**config.mk**
```make
export PLATFORM = asap7
export DESIGN_NAME = mux_scan_ctrl
export DESIGN_NICKNAME = d
export VERILOG_FILES = /design/src/rtl/mux_scan_ctrl.sv
export SDC_FILE = /design/constraint.sdc
export NUM_CORES = 1
export LEC_CHECK = 0
export BUFFER_PORTS_ARGS = -buffer_cell BUFx2_ASAP7_75t_R
export CAP_MARGIN = 5
export CORE_MARGIN = 1
export CORE_UTILIZATION = 40
export CORNER = BC
export DETAILED_ROUTE_END_ITERATION = 8
export GPL_TIMING_DRIVEN = 0
export HOLD_SLACK_MARGIN = 3.0
export SLEW_MARGIN = 10
export SYNTH_ARGS = -nofsm -noshare
export SYNTH_HDL_FRONTEND = slang
export SYNTH_SLANG_ARGS = --single-unit
```
**constraint.sdc**
```tcl
# times in ps, capacitances in fF
create_clock -name clk -period 320 [get_ports clk]
set_clock_uncertainty 15 [all_clocks]
set_input_delay 80 -clock clk [delete_from_list [all_inputs] [get_ports clk]]
set_output_delay 80 -clock clk [all_outputs]
set_load 1 [all_outputs]
```
**src/rtl/mux_scan_ctrl.sv**
```systemverilog
// Scan controller for an external 4:1 mux: steps the select through 0..3, samples
// each input after a settle period and presents the assembled word with valid/ready.
module mux_scan_ctrl #(
  parameter int SETTLE = 1
) (
  input  logic       clk,
  input  logic       rst,
  input  logic       start,
  input  logic       mux_out,
  input  logic       ready,
  output logic [1:0] sel,
  output logic [3:0] data_out,
  output logic       valid,
  output logic       busy
);

  localparam logic [1:0] IDLE = 2'd0;
  localparam logic [1:0] SCAN = 2'd1;
  localparam logic [1:0] HOLD = 2'd2;

  localparam logic [3:0] LAST_CNT = 4'(SETTLE - 1);

  logic [1:0] state_q, state_d;
  logic [1:0] idx_q, idx_d;
  logic [3:0] cnt_q, cnt_d;
  logic [3:0] cap_q, cap_d;
  logic [3:0] data_q, data_d;
  logic [1:0] sel_q, sel_d;
  logic       valid_q, valid_d;

  always_comb begin
    state_d = state_q;
    idx_d   = idx_q;
    cnt_d   = cnt_q;
    cap_d   = cap_q;
    data_d  = data_q;
    sel_d   = sel_q;
    valid_d = valid_q;
    case (state_q)
      IDLE: begin
        if (start) begin
          state_d = SCAN;
          idx_d   = 2'd0;
          cnt_d   = 4'd0;
          cap_d   = 4'd0;
          sel_d   = 2'd0;
        end
      end
      SCAN: begin
        if (cnt_q == LAST_CNT) begin
          cap_d[idx_q] = mux_out;
          cnt_d        = 4'd0;
          // The last bit goes straight into the output word, bypassing the capture register
          if (idx_q == 2'd3) begin
            state_d = HOLD;
            data_d  = {mux_out, cap_q[2:0]};
            valid_d = 1'b1;
            sel_d   = 2'd0;
            idx_d   = 2'd0;
          end else begin
            idx_d = idx_q + 2'd1;
            sel_d = idx_q + 2'd1;
          end
        end else begin
          cnt_d = cnt_q + 4'd1;
        end
      end
      HOLD: begin
        if (ready) begin
          state_d = IDLE;
          valid_d = 1'b0;
        end
      end
      default: begin
        state_d = IDLE;
        valid_d = 1'b0;
        sel_d   = 2'd0;
      end
    endcase
  end

  always_ff @(posedge clk) begin
    if (rst) begin
      state_q <= IDLE;
      idx_q   <= 2'd0;
      cnt_q   <= 4'd0;
      cap_q   <= 4'd0;
      data_q  <= 4'd0;
      sel_q   <= 2'd0;
      valid_q <= 1'b0;
    end else begin
      state_q <= state_d;
      idx_q   <= idx_d;
      cnt_q   <= cnt_d;
      cap_q   <= cap_d;
      data_q  <= data_d;
      sel_q   <= sel_d;
      valid_q <= valid_d;
    end
  end

  assign sel      = sel_q;
  assign data_out = data_q;
  assign valid    = valid_q;
  assign busy     = (state_q == SCAN) || (state_q == HOLD);

endmodule

```
==> flow_summary.yaml <==
outcome:
  status: "completed"
timing:
  setup_tns_ps: 0
  drv_slew: 0
  fmax_mhz: 4290
  worst_slack_ps: 86.89
  fin_crit_sh: 0.7285
  tightest_slew_ps: 48.57
  maxSlewHeadroom: 0.8482
  rsz0062_at_grt: "false"
  final_hold_viol_count: 0
  setup_viol: 0
  post-route-min-period_ps: 233.1
grt:
  grt_pass1_vias: 945
  grt.total_usage: 0.05253
  grt_pass1_wl_um: 405
  grt_max_degree: 11
  grt_overflow: 0
flow_run:
  maxCapViolations: 0
synth:
  synth_area_leaders: "DFFHQNx1 (37%), INVx1 (4.9%), OAI21x1 (4.9%)"
  async_flop_share: 0
  ys_types: 30
  seq_area_frac_synth: 0.3700
  synth.largest_area_cell: "DFFHQNx1"
  synth.top_cell.area_share: 0.3700
  syn_area_per_cell_um2: 0.1301
  synthCells: 109
  yosys_warnings: 1
  syn_area_um2: 14.19
  synth_flop_cell: "DFFHQNx1"
  syn_nets: 114
  ys_ff_latch: 18
finish:
  mostFrequentLayoutCells: "BUFx2 (18), DFFHQNx1 (18), INVx1 (16)"
  area.sequential_um2: 5.249
  multi_input_area_um2: 7.742
  post-route-util: 0.4945
  fillCellCount: 183
  drive_above_1_share: 0.4032
  area_growth_pct: 16.34
  nets: 131
  diodes: 0
  fin_area_um2: 16.50
clocking:
  cts_made_buffers: 3
  clk_pin_slew_ps: 22
  clock-sinks: 18
  cts_tree: "done"
  h-tree-depth: 1
  insertion_delay_ps: 33
  ctsLongestPathBuffers: 2
  hold_buffers: 0
  cts_root_buffer: "BUFx2"
  cts.repair.resized: 0
  cts_setup_buffers: 0
detailed_routing:
  via_per_inst: 5.723
  drc_errors: 0
  detail-route-antenna-nets: 0
  first_iter_violations: 25
  vias: 950
  first_pass_iters: 2
  post_drt_wl_per_cell_um: 1.440
  routed_wl_um: 239
worst_hold_path:
  min_path_type: "register to register"
setup_path:
  crit_chain: "BUFx4f, XOR2x2, BUFx2"
  worstSetupPathType: "register to output port"
  cpPeakStageDelay_ps: 43
  cp_max_fo: 10
  critPathRequiredTime_ps: 225
  cp-start-kind: "register"
  worst_path_max_delay_cell: "DFFHQNx1"
  cp.arrival_ps: 138
  cp-end-kind: "output port"
placement:
  place.gp.congestion: 0.4598
  port_buffers: 12
  post_dp_cell_area_um2: 16.29
  pre_cts_ws_ps: 112.5
  hpwl_um: 182
pwr:
  irDropWorstVdd_v: 0.005252
  cellLeakagePower_uw: 0.01001
  p_per_area_nw_per_um2: 9087
floorplan:
  core_area_um2: 33.37
  rows: 21
  ioPinCount: 13
  fp.dieW_um: 7.955
  start_util: 0.4251
  fp.dieArea_um2: 63.28
  die_h_um: 7.955
## cell type report
type,instances,area share
Clock buffer,3,0.01325
Inverter,17,0.04682
Sequential cell,18,0.3180
Multi-Input combinational cell,69,0.4691
Timing Repair Buffer,12,0.05300
Buffer,5,0.02562
Tap cell,42,0.07420
## worst paths after layout
path                                   from          end  slack [ps]  depth (start not counted)
worst max-delay path             state_q[1]         busy          87                          3
worst min-delay path            data_out[0]  data_out[0]          28                          2
worst max register to register     cnt_q[0]     cap_q[2]         130                          4
worst min register to register  data_out[0]  data_out[0]          28                          2
## sequential cells by signal (all words and copies together) (netlist names)
name / count
cap_q: 3
cnt_q: 4
data_out: 4
idx_q: 2
sel: 2
state_q: 2
valid: 1
## cells in the mapped netlist (2+ instances only)
| cell | n |
|---|---|
| AND2x2 | 2 |
| AND3x1 | 3 |
| AND3x4 | 2 |
| AND4x2 | 4 |
| AO21x1 | 5 |
| AO32x2 | 2 |
| AOI21x1 | 5 |
| BUFx2 | 3 |
| DFFHQNx1 | 18 |
| INVx1 | 16 |
| NAND2x1 | 5 |
| NOR2x1 | 4 |
| NOR3x1 | 2 |
| OA21x2 | 6 |
| OAI21x1 | 6 |
| OR2x2 | 6 |
| OR3x1 | 5 |
| OR4x1 | 2 |
| XNOR2x2 | 2 |
## kinds of logic after synthesis
logic type | count (synthesis) | synth area share
AOI/OAI and AO/OA | 28 | 0.2364
buffers and inverters | 22 | 0.08428
DFF | 18 | 0.3700
xor gates and xnor gates | 3 | 0.03392
and+or+nand+nor | 38 | 0.2754
## critical path: cells and delay by family, from the launching register on
| kind | cells | cell delay [ps] |
|---|---|---|
| flip-flops | 1 | 43 |
| buffers and inverters | 2 | 34 |
| XOR/XNOR | 1 | 26 |
## layer usage
metal / track usage / wire [um]
M2: 0.1242 / 103
M6: 0 / 0
M7: 0 / 0
M5: 0.02337 / 11
M3: 0.09454 / 107
M4: 0.01639 / 16
## per-stage QoR
stage	std cells	hold WS, ps	total power (uW)
floorplan	109	26.73	110.1
global placement	163	27.78	114.6
detailed placement	163	27.94	114.9
CTS	166	28.69	151.0
global route	166	30.07	154.6
finish	166	28.34	150.0
## power breakdown
group          leakage, uW  internal (uW)  total, uW  switching (uW)
clock network     0.000130           12.9       38.7            25.8
registers          0.00295           86.5       87.2           0.706
logic              0.00693           10.4       24.1            13.6
(Power assumes the default switching activity.)
